==> src/rtl/lif_neuron_core.sv <==
`default_nettype none
// ============================================================================
// Module   : lif_neuron_core
// Purpose  : Leaky integrate-and-fire postsynaptic neuron. On each accepted
//            time-step tick it latches the presynaptic spike levels. It then
//            scans the synaptic weights serially (one per cycle, index 0..N-1)
//            and sums the weights of the spiking synapses. In one final
//            update cycle it integrates, saturates, leaks and thresholds the
//            membrane potential.
// Ports    : clock, reset (async, active-high)
//            tick        - time-step strobe (ignored while busy -> overrun)
//            presyn      - presynaptic spike levels, latched on accepted tick
//            weight_sel  - synapse index being read (0 outside ACCUM)
//            weight_in   - weight of synapse weight_sel, same-cycle read
//            post_spike  - one-cycle fire pulse
//            post_sr     - postsynaptic history, bit 0 = newest step
//            vmem        - registered membrane potential
//            busy / done / overrun - status and one-cycle pulses
// Revision : 1.0 - initial release
// ============================================================================
module lif_neuron_core #(
  parameter int N_SYN     = 16,
  parameter int W_WIDTH   = 4,
  parameter int V_WIDTH   = 8,
  parameter int THRESHOLD = 40,
  parameter int LEAK      = 1,
  parameter int REFRACT   = 3,
  parameter int HIST      = 3
) (
  input  logic                     clock,
  input  logic                     reset,
  input  logic                     tick,
  input  logic [N_SYN-1:0]         presyn,
  output logic [$clog2(N_SYN)-1:0] weight_sel,
  input  logic [W_WIDTH-1:0]       weight_in,
  output logic                     post_spike,
  output logic [HIST-1:0]          post_sr,
  output logic [V_WIDTH-1:0]       vmem,
  output logic                     busy,
  output logic                     done,
  output logic                     overrun
);

  localparam int SEL_W = $clog2(N_SYN);
  // Sum of N_SYN weights of W_WIDTH bits cannot exceed this width.
  localparam int ACC_W = W_WIDTH + SEL_W;
  // One extra bit above the wider operand so vmem + acc never wraps.
  localparam int SUM_W = ((V_WIDTH > ACC_W) ? V_WIDTH : ACC_W) + 1;
  localparam int REF_W = (REFRACT > 0) ? $clog2(REFRACT + 1) : 1;

  localparam logic [SEL_W-1:0] LAST_IDX = SEL_W'(N_SYN - 1);
  localparam logic [SUM_W-1:0] V_MAX    = SUM_W'((1 << V_WIDTH) - 1);
  localparam logic [SUM_W-1:0] LEAK_S   = SUM_W'(LEAK);
  localparam logic [SUM_W-1:0] THR_S    = SUM_W'(THRESHOLD);

  typedef enum logic [1:0] {
    S_IDLE   = 2'd0,
    S_ACCUM  = 2'd1,
    S_UPDATE = 2'd2
  } state_t;

  state_t             state_q, state_d;
  logic [N_SYN-1:0]   spk_lat_q, spk_lat_d;
  logic [SEL_W-1:0]   idx_q, idx_d;
  logic [ACC_W-1:0]   acc_q, acc_d;
  logic [V_WIDTH-1:0] vmem_q, vmem_d;
  logic [REF_W-1:0]   refr_cnt_q, refr_cnt_d;
  logic [HIST-1:0]    post_sr_q, post_sr_d;
  logic               post_spike_q, post_spike_d;
  logic               done_q, done_d;
  logic               overrun_q, overrun_d;

  logic [SUM_W-1:0]   sum_raw;
  logic [SUM_W-1:0]   sum_sat;
  logic [SUM_W-1:0]   leaked;
  logic               fire;

  // Membrane arithmetic: integrate, saturate to the vmem range, then leak
  // with a floor at zero, then compare against the threshold.
  always_comb begin
    sum_raw = SUM_W'(vmem_q) + SUM_W'(acc_q);
    sum_sat = (sum_raw > V_MAX) ? V_MAX : sum_raw;
    leaked  = (sum_sat >= LEAK_S) ? (sum_sat - LEAK_S) : '0;
    fire    = (leaked >= THR_S);
  end

  always_comb begin
    state_d      = state_q;
    spk_lat_d    = spk_lat_q;
    idx_d        = idx_q;
    acc_d        = acc_q;
    vmem_d       = vmem_q;
    refr_cnt_d   = refr_cnt_q;
    post_sr_d    = post_sr_q;
    post_spike_d = 1'b0;
    done_d       = 1'b0;
    // Any tick seen outside IDLE is dropped, including one in UPDATE.
    overrun_d    = tick && (state_q != S_IDLE);
    weight_sel   = '0;

    case (state_q)
      S_IDLE: begin
        if (tick) begin
          spk_lat_d = presyn;
          acc_d     = '0;
          idx_d     = '0;
          state_d   = S_ACCUM;
        end
      end

      S_ACCUM: begin
        weight_sel = idx_q;
        if (spk_lat_q[idx_q]) begin
          acc_d = acc_q + ACC_W'(weight_in);
        end
        idx_d = idx_q + SEL_W'(1);
        if (idx_q == LAST_IDX) begin
          state_d = S_UPDATE;
        end
      end

      S_UPDATE: begin
        if (refr_cnt_q != '0) begin
          // Refractory: potential pinned at zero, input discarded.
          vmem_d     = '0;
          refr_cnt_d = refr_cnt_q - REF_W'(1);
          post_sr_d  = post_sr_q << 1;
        end else if (fire) begin
          vmem_d       = '0;
          refr_cnt_d   = REF_W'(REFRACT);
          post_spike_d = 1'b1;
          post_sr_d    = (post_sr_q << 1) | HIST'(1);
        end else begin
          vmem_d    = leaked[V_WIDTH-1:0];
          post_sr_d = post_sr_q << 1;
        end
        done_d  = 1'b1;
        state_d = S_IDLE;
      end

      default: begin
        state_d = S_IDLE;
      end
    endcase
  end

  always_ff @(posedge clock or posedge reset) begin
    if (reset) begin
      state_q      <= S_IDLE;
      spk_lat_q    <= '0;
      idx_q        <= '0;
      acc_q        <= '0;
      vmem_q       <= '0;
      refr_cnt_q   <= '0;
      post_sr_q    <= '0;
      post_spike_q <= 1'b0;
      done_q       <= 1'b0;
      overrun_q    <= 1'b0;
    end else begin
      state_q      <= state_d;
      spk_lat_q    <= spk_lat_d;
      idx_q        <= idx_d;
      acc_q        <= acc_d;
      vmem_q       <= vmem_d;
      refr_cnt_q   <= refr_cnt_d;
      post_sr_q    <= post_sr_d;
      post_spike_q <= post_spike_d;
      done_q       <= done_d;
      overrun_q    <= overrun_d;
    end
  end

  assign post_spike = post_spike_q;
  assign post_sr    = post_sr_q;
  assign vmem       = vmem_q;
  assign busy       = (state_q != S_IDLE);
  assign done       = done_q;
  assign overrun    = overrun_q;

endmodule
`default_nettype wire

==> config.mk <==
export PLATFORM = asap7
export DESIGN_NAME = lif_neuron_core
export DESIGN_NICKNAME = d
export VERILOG_FILES = /design/src/rtl/lif_neuron_core.sv
export SDC_FILE = /design/constraint.sdc
export NUM_CORES = 1
export LEC_CHECK = 0
export BUFFER_PORTS_ARGS = -buffer_cell BUFx2_ASAP7_75t_R
export CAP_MARGIN = 20
export CORE_UTILIZATION = 50
export CORNER = TC
export CTS_CLUSTER_SIZE = 25
export DETAILED_ROUTE_END_ITERATION = 10
export PLACE_DENSITY = 0.69
export SYNTH_ARGS = -nofsm -noshare
export SYNTH_HDL_FRONTEND = slang
export SYNTH_SLANG_ARGS = --single-unit
==> constraint.sdc <==
# times in ps, capacitances in fF
create_clock -name clock -period 510 [get_ports clock]
set_input_delay 102 -clock clock [delete_from_list [all_inputs] [get_ports clock]]
set_output_delay 102 -clock clock [all_outputs]
set_load 5 [all_outputs]
==> reports/results.ini, run 1 <==
[synth]
syn-instance-count=291
synthDistinctLibCells=37
syn-cell-area_sq_um=39.9
synth_seq_cells=44
syn_avg_cell_area_sq_um=0.137
async_reset_ff_frac=1.00
synth_top_flop_cell=DFFASRHQNx1
yosysSeqAreaShare=0.418
ys.warnings.count=1

[clock_tree]
cts_setup_buffers=0
cts_tree=built
cts_buffers=5
insertion_delay_ps=57
cts.path.max_buffers=2
path_clk_slew_ps=45
cts.repair.resized=0
htreeDepth=2
cts_root_buf=BUFx2
cts_hold_buffers=0
clock-sinks=44

[sta]
max_freq_ghz=2.49
setup_viol=0
worst_pin_slew_ps=196
relSlewSlack=0.388
timing.hold.ws_ps=56.0
maxSlewViolCount=0
fin_skew_ps=8.18
post-route-period-util=0.788
hold_viol=0
rsz0062_at_grt=false
fin_crit_ps=402
timing.setup.tns_ps=0

[power]
p_sw_frac=0.437
totalPowerFinal_uw=654
ir_worst_vdd_mv=3.02
seq_power_share=0.312
clkPwrFrac=0.094
pwr-share-comb=0.593
internal_power_uw=368
p_switching_uw=286
cellLeakagePower_uw=0.0310
powerDensity_nw_per_um2=14100

[route]
wl_per_cell_um=1.59
drt_wl_total_um=692
antenna_left=0
drc=0
drt_first_iter_violations=118
wl_m2_um=282
num_vias=2869
viasPerCell=6.61
wl_m4_um=55
m3_length_um=330
dr.pass1.iters=3

[die]
die_h_um=10.9
die-area_sq_um=119
fp.coreArea_sq_um=76.5
num_io_pins=42
rows=32
die_w_um=10.9
start_util=0.521

[run_status]
outcome=finished clean

[layout]
drive_gt1_frac=0.319
final-instance-count-excl-fill=434
nets=396
nFillCells=446
antenna_cells=0
syn_to_final_growth_pct=16.5
finalCoreUtilization=0.607

[grt]
grt_first_pass_wirelength_um=1150
grt_max_degree=45
grtUsageTotal=0.0721
grt_pass1_vias=2564
gr-total-overflow=0

[worst_setup_path]
crit_fanout=21
slowest_delay_ps=133
critPathSlowestCell=DFFASRHQNx1
worst-r2r-setup-slack_ps=119
cp_cell_sequence=OR3x1, INVx1, BUFx2
rr_worst_depth=9
required_ps=408
crit_arrival_ps=300
worstSetupPathType=reg -> out
start_kind=flop
end_kind=primary output

[run]
maxCapViolCount=0

[placed_design]
dp_hpwl_um=536
dp_cells=426
portBuffers=39
place_congestion=0.537

[min_path]
hold_depth=1
hold_class=reg -> reg

## area by class of cell
type / count / area, sq um / share of cell area
Tie cell: 46 / 2.01 / 0.0433
Timing Repair Buffer: 39 / 2.84 / 0.0612
Clock buffer: 7 / 0.773 / 0.0166
Tap cell: 64 / 1.87 / 0.0402
Sequential cell: 44 / 16.7 / 0.359
Clock inverter: 1 / 0.102 / 0.00220
Multi-Input combinational cell: 188 / 20.2 / 0.435
Inverter: 45 / 1.98 / 0.0427
## placed cells by master, fill, tap and decap left out, drive strengths merged, types with 2 or more instances in the layout
cell type / count
NAND2: 25
AO32: 4
NAND3: 2
OAI22: 6
OA21: 23
AND4: 2
XNOR2: 7
AO21: 16
TIEHI: 44
INV: 46
OA211: 12
AND3: 17
FA: 4
BUF: 46
AND2: 12
AO221: 2
AOI21: 3
TIELO: 2
XOR2: 3
OR4: 5
NOR2: 6
OAI21: 2
DFFASRHQN: 44
OR2: 6
OR3: 21
## cells by family after synthesis
family / Yosys count / synth area share
and+or+nand+nor: 98 / 0.224
AOI/OAI and AO/OA: 75 / 0.218
buffers and inverters: 57 / 0.0732
DFF: 44 / 0.418
xor gates and xnor gates: 10 / 0.0402
adders and majority gates: 5 / 0.0238
other: 2 / 0.00219
## final timing paths
check                           startpoint             to
worst max register to register    acc_q[0]        vmem[1]
worst max-delay path              idx_q[0]  weight_sel[0]
worst min-delay path            post_sr[0]     post_sr[0]
max in group asynchronous            reset   spk_lat_q[1]
min in group asynchronous            reset           done
worst min register to register  post_sr[0]     post_sr[0]
## metal layers
metal	up-vias	track usage	part of all wire
M7	-	0	0
M6	0	0	0
M5	0	0.0242	0.035
M4	26	0.0206	0.079
M3	156	0.136	0.48
M2	1596	0.174	0.41
M1	1091	-	-
## sequential cells by signal, indices dropped and copies added (netlist names)
name        flops
post_spike      1
vmem            6
acc_q           8
spk_lat_q      16
done            1
overrun         1
idx_q           4
post_sr         3
state_q         2
refr_cnt_q      2
## power groups by stage
stage	sequential (uW)	combinational, uW	clock (uW)
final	204	388	61.7
after global routing	208	406	64.8
after CTS	204	388	63.0
after detailed placement	208	388	0
after global placement	207	385	0
after floorplan	191	369	0
## worst max-delay path, delay by kind of cell, from the launching register on
kind / cells / cell delay [ps]
flip-flops: 1 / 133
AND/OR/NAND/NOR: 1 / 57
buffers and inverters: 2 / 52
## cells in the mapped netlist, drive strengths merged, types with 3 or more instances
| cell type | instances | share of area |
|---|---|---|
| AND2 | 12 | 0.026 |
| FA | 4 | 0.020 |
| OA21 | 23 | 0.059 |
| INV | 45 | 0.049 |
| AO32 | 4 | 0.012 |
| OAI22 | 6 | 0.022 |
| DFFASRHQN | 44 | 0.42 |
| NOR2 | 6 | 0.013 |
| XOR2 | 3 | 0.012 |
| BUF | 12 | 0.024 |
| XNOR2 | 7 | 0.028 |
| OA211 | 12 | 0.035 |
| OR4 | 5 | 0.013 |
| NAND2 | 25 | 0.055 |
| AO21 | 16 | 0.035 |
| AOI21 | 3 | 0.0088 |
| OR2 | 6 | 0.013 |
| OR3 | 21 | 0.046 |
| AND3 | 17 | 0.037 |
## through the flow
stage               setup slack, ps  area (sq um)
floorplan                       136          41.8
global placement                130          45.6
detailed placement              125          45.6
CTS                             104          46.4
global route                   94.6          46.4
finish                          108          46.4
Note: power is estimated with default switching activity, not from simulation.
==> inputs of run 2 (changes only) <==
clock period = 390 ps   (was 510 ps; I/O delays follow)
==> reports/results.ini, run 2 (synthesis results as in run 1) <==
[run_status]
outcome=finished clean

[sta]
hold_viol=0
setup_viol=0
timing.setup.tns_ps=0
fin_skew_ps=7.03
rsz0062_at_grt=false
worst_pin_slew_ps=189
relSlewSlack=0.408
fin_crit_ps=370
setup_slack_ps=19.8
max_freq_ghz=2.70
timing.hold.ws_ps=35.2
maxSlewViolCount=0
post-route-period-util=0.949

[min_path]
hold_class=in -> reg

[route]
wl_per_cell_um=1.56
drc=0
antenna_left=0
wl_m4_um=59
viasPerCell=6.23
drt_first_iter_violations=87
drt_wl_total_um=691
wl_m2_um=289
dr.pass1.iters=3
m3_length_um=320
num_vias=2761

[power]
ir_worst_vdd_mv=4.05
p_sw_frac=0.438
clkPwrFrac=0.082
internal_power_uw=485
cellLeakagePower_uw=0.0319
p_switching_uw=377
seq_power_share=0.282
powerDensity_nw_per_um2=18300
pwr-share-comb=0.636

[worst_setup_path]
r2r_start=acc_q[0]
rr_worst_depth=9
start_kind=flop
worst-r2r-setup-slack_ps=20
cp_top_family=compound AO/OA/AOI/OAI gates
worstSetupPathType=reg -> reg
r2r_end=post_sr[0]
crit_cells=9
end_kind=flop
crit_fanout=10
critPathSlowestCell=DFFASRHQNx1
cp_cell_sequence=OR2x2, FAx1, INVx1, AO221x1, AO222x2, AND3x1, AO21x1, OA211x2, OAI22x1
required_ps=429
crit_end=post_sr[0]
slowest_delay_ps=69
crit_arrival_ps=410
critPathLaunch=acc_q[0]
path_buf_inv=1

[clock_tree]
cts.path.max_buffers=2
cts_hold_buffers=0
cts_tree=built
cts_setup_buffers=0
insertion_delay_ps=58
htreeDepth=2
clock-sinks=44
cts_buffers=5
cts_root_buf=BUFx2
cts.repair.resized=0
path_clk_slew_ps=41

[layout]
syn_to_final_growth_pct=18.1
design_area_sq_um=47.1
final-instance-count-excl-fill=443
antenna_cells=0
nets=405
largest_reg_flops=16
final_cell_mix=44 x INVx1, 44 x DFFASRHQNx1, 44 x TIEHIx1, 44 x BUFx2, 25 x NAND2x1
drive_gt1_frac=0.335
regMostFlops=spk_lat_q

[placed_design]
pre_cts_slack_ps=22.3
dp_cells=435
portBuffers=39
place_congestion=0.526
dp_hpwl_um=532
postPlaceCellArea_sq_um=46.3

[grt]
grt_first_pass_wirelength_um=1200
grt_pass1_vias=2655
gr-total-overflow=0
grtUsageTotal=0.0749
grt_max_degree=45

[die]
fp.coreArea_sq_um=76.5
rows=32
num_io_pins=42
die_w_um=10.9
start_util=0.521
die_h_um=10.9
die-area_sq_um=119

[run]
maxCapViolCount=0

[run 2: cell types whose count changed in the layout (fill, tap and decap cells not counted), sizes merged]
cell | previous run | this run
INV | 46 | 47
BUF | 46 | 54
[run 2: worst min path at each step]
stage,cells past startpoint,from,endpoint
detailed placement,1,post_sr[0],post_sr[0]
global route,2,presyn[0],spk_lat_q[0]
finish,2,presyn[4],spk_lat_q[4]
floorplan,1,post_sr[0],post_sr[0]
global placement,1,post_sr[0],post_sr[0]
CTS,2,presyn[10],spk_lat_q[10]
[run 2: routing by layer]
metal | vias up | track usage | share of wire
M1 | 1109 | - | -
M2 | 1497 | 0.180 | 0.42
M3 | 130 | 0.141 | 0.46
M4 | 25 | 0.0243 | 0.085
M5 | 0 | 0.0235 | 0.032
M6 | 0 | 0 | 0
M7 | - | 0 | 0
[run 2: through the flow]
stage,utilization,total power (uW)
after CTS,0.615,865
after floorplan,-,732
after detailed placement,0.606,797
after global placement,0.606,792
final,0.615,862
after global routing,0.615,899
[run 2: power groups by stage]
stage	sequential [uW]	clock, uW	combinational, uW
floorplan	249	0	483
global placement	248	0	545
detailed placement	248	0	549
CTS	243	71.2	550
global route	248	74.9	577
finish	243	70.6	548
[run 2: layout make-up]
type / count / area, sq um
clock buffers: 6 / 0.539
inverters: 45 / 1.98
tie cells: 46 / 2.01
repair buffers: 48 / 3.63
fillers: 429 / 29.5
multi-input cells: 188 / 20.2
clock inverters: 2 / 0.175
flip-flops and latches: 44 / 16.7
well taps: 64 / 1.87
==> inputs of run 3 (changes only) <==
CORE_MARGIN = 1.5   (was unset)
==> reports/results.ini, run 3 (synthesis results as in run 1) <==
[run_status]
outcome=finished clean

[power]
powerDensity_nw_per_um2=18200
ir_worst_vdd_mv=4.98
cellLeakagePower_uw=0.0318

[worst_setup_path]
critPathLaunch=acc_q[1]
end_kind=flop
crit_fanout=10
r2r_start=acc_q[1]
critPathSlowestCell=DFFASRHQNx1
r2r_end=post_sr[0]
crit_end=post_sr[0]
cp_cell_sequence=FAx1, INVx1, AO221x1, AO222x2, AND3x1, AO21x1, OA211x2, OAI22x1
start_kind=flop
worstSetupPathType=reg -> reg
worst-r2r-setup-slack_ps=17
crit_arrival_ps=410
rr_worst_depth=8
required_ps=427
slowest_delay_ps=84

[die]
fp.coreArea_sq_um=77.0
num_io_pins=42
rows=32
die_w_um=11.9
die-area_sq_um=142
die_h_um=11.9
start_util=0.518

[sta]
max_freq_ghz=2.68
hold_viol=0
timing.setup.tns_ps=0
worst_pin_slew_ps=140
rsz0062_at_grt=false
fin_crit_ps=373
maxSlewViolCount=0
setup_viol=0
post-route-period-util=0.956
relSlewSlack=0.563
fin_skew_ps=5.71

[placed_design]
dp_hpwl_um=553
dp_cells=435
portBuffers=39
place_congestion=0.529
postPlaceCellArea_sq_um=46.3

[grt]
grt_max_degree=45
grt_pass1_vias=2427
gr-total-overflow=0
grt_first_pass_wirelength_um=1150
grtUsageTotal=0.0628

[clock_tree]
cts_hold_buffers=0
clock-sinks=44
path_clk_slew_ps=42
cts_root_buf=BUFx2
cts_buffers=5
cts_tree=built
cts.path.max_buffers=2
cts_setup_buffers=0
htreeDepth=2
insertion_delay_ps=57
cts.repair.resized=0

[layout]
syn_to_final_growth_pct=18.0
regMostFlops=spk_lat_q
final-instance-count-excl-fill=443
final_common_cell=INVx1
drive_gt1_frac=0.332
antenna_cells=0
finalCoreUtilization=0.611
nFillCells=442
nets=405
largest_reg_flops=16
design_area_sq_um=47.0
final_cell_mix=45 x INVx1, 44 x DFFASRHQNx1, 44 x TIEHIx1, 44 x BUFx2, 25 x NAND2x1

[route]
num_vias=2787
viasPerCell=6.29
dr.pass1.iters=3
wl_per_cell_um=1.60
drt_first_iter_violations=68
antenna_left=0
drc=0
drt_wl_total_um=710

[min_path]
hold_class=in -> reg

[run]
maxCapViolCount=0

-- run 3: how the worst min path moves through the flow --
stage | endpoint | start | slack [ps] | cells after the start
floorplan | post_sr[0] | post_sr[0] | 55 | 1
global placement | post_sr[0] | post_sr[0] | 58 | 1
detailed placement | post_sr[0] | post_sr[0] | 60 | 1
CTS | spk_lat_q[0] | presyn[0] | 33 | 2
global route | spk_lat_q[2] | presyn[2] | 28 | 2
finish | spk_lat_q[0] | presyn[0] | 34 | 2
-- run 3: worst max-delay path: cells and delay by family (launching register included) --
family,cells,cell delay (ps)
and+or+nand+nor,1,19
adders and majority gates,1,43
buffers and inverters,1,21
AOI/OAI and AO/OA,5,185
DFF,1,84
-- run 3: routing by layer --
layer | vias to the layer above | wire length, um | share of wire | global-route usage
M1 | 1109 | - | - | -
M3 | 134 | 327 | 0.46 | 0.114
M4 | 23 | 72 | 0.10 | 0.0266
M6 | 0 | 0 | 0 | 0
M2 | 1521 | 289 | 0.41 | 0.152
M5 | 0 | 20 | 0.028 | 0.0174
M7 | - | 0 | 0 | 0
-- run 3: power by group --
part           leakage [uW]  switching, uW  total [uW]  internal [uW]
clock network      0.000784           46.5        70.9           24.5
registers           0.00739           47.5         243            196
logic                0.0237            282         543            261
-- run 3: final cells by class --
type / count / area [sq um] / share of cell area
tie cells: 46 / 2.01 / 0.0428
multi-input cells: 188 / 20.2 / 0.429
clock buffers: 6 / 0.539 / 0.0115
inverters: 45 / 1.97 / 0.0418
repair buffers: 48 / 3.63 / 0.0772
clock inverters: 2 / 0.175 / 0.00372
flip-flops and latches: 44 / 16.7 / 0.355
well taps: 64 / 1.87 / 0.0397
-- run 3: metrics by stage --
step / setup slack (ps) / total power, uW / hold slack [ps]
after floorplan: 16.1 / 732 / 55.2
final: 17.2 / 857 / 34.4
after global routing: 4.92 / 893 / 28.2
after CTS: 16.5 / 860 / 33.2
after detailed placement: 22.7 / 792 / 60.4
after global placement: 27.6 / 788 / 58.3
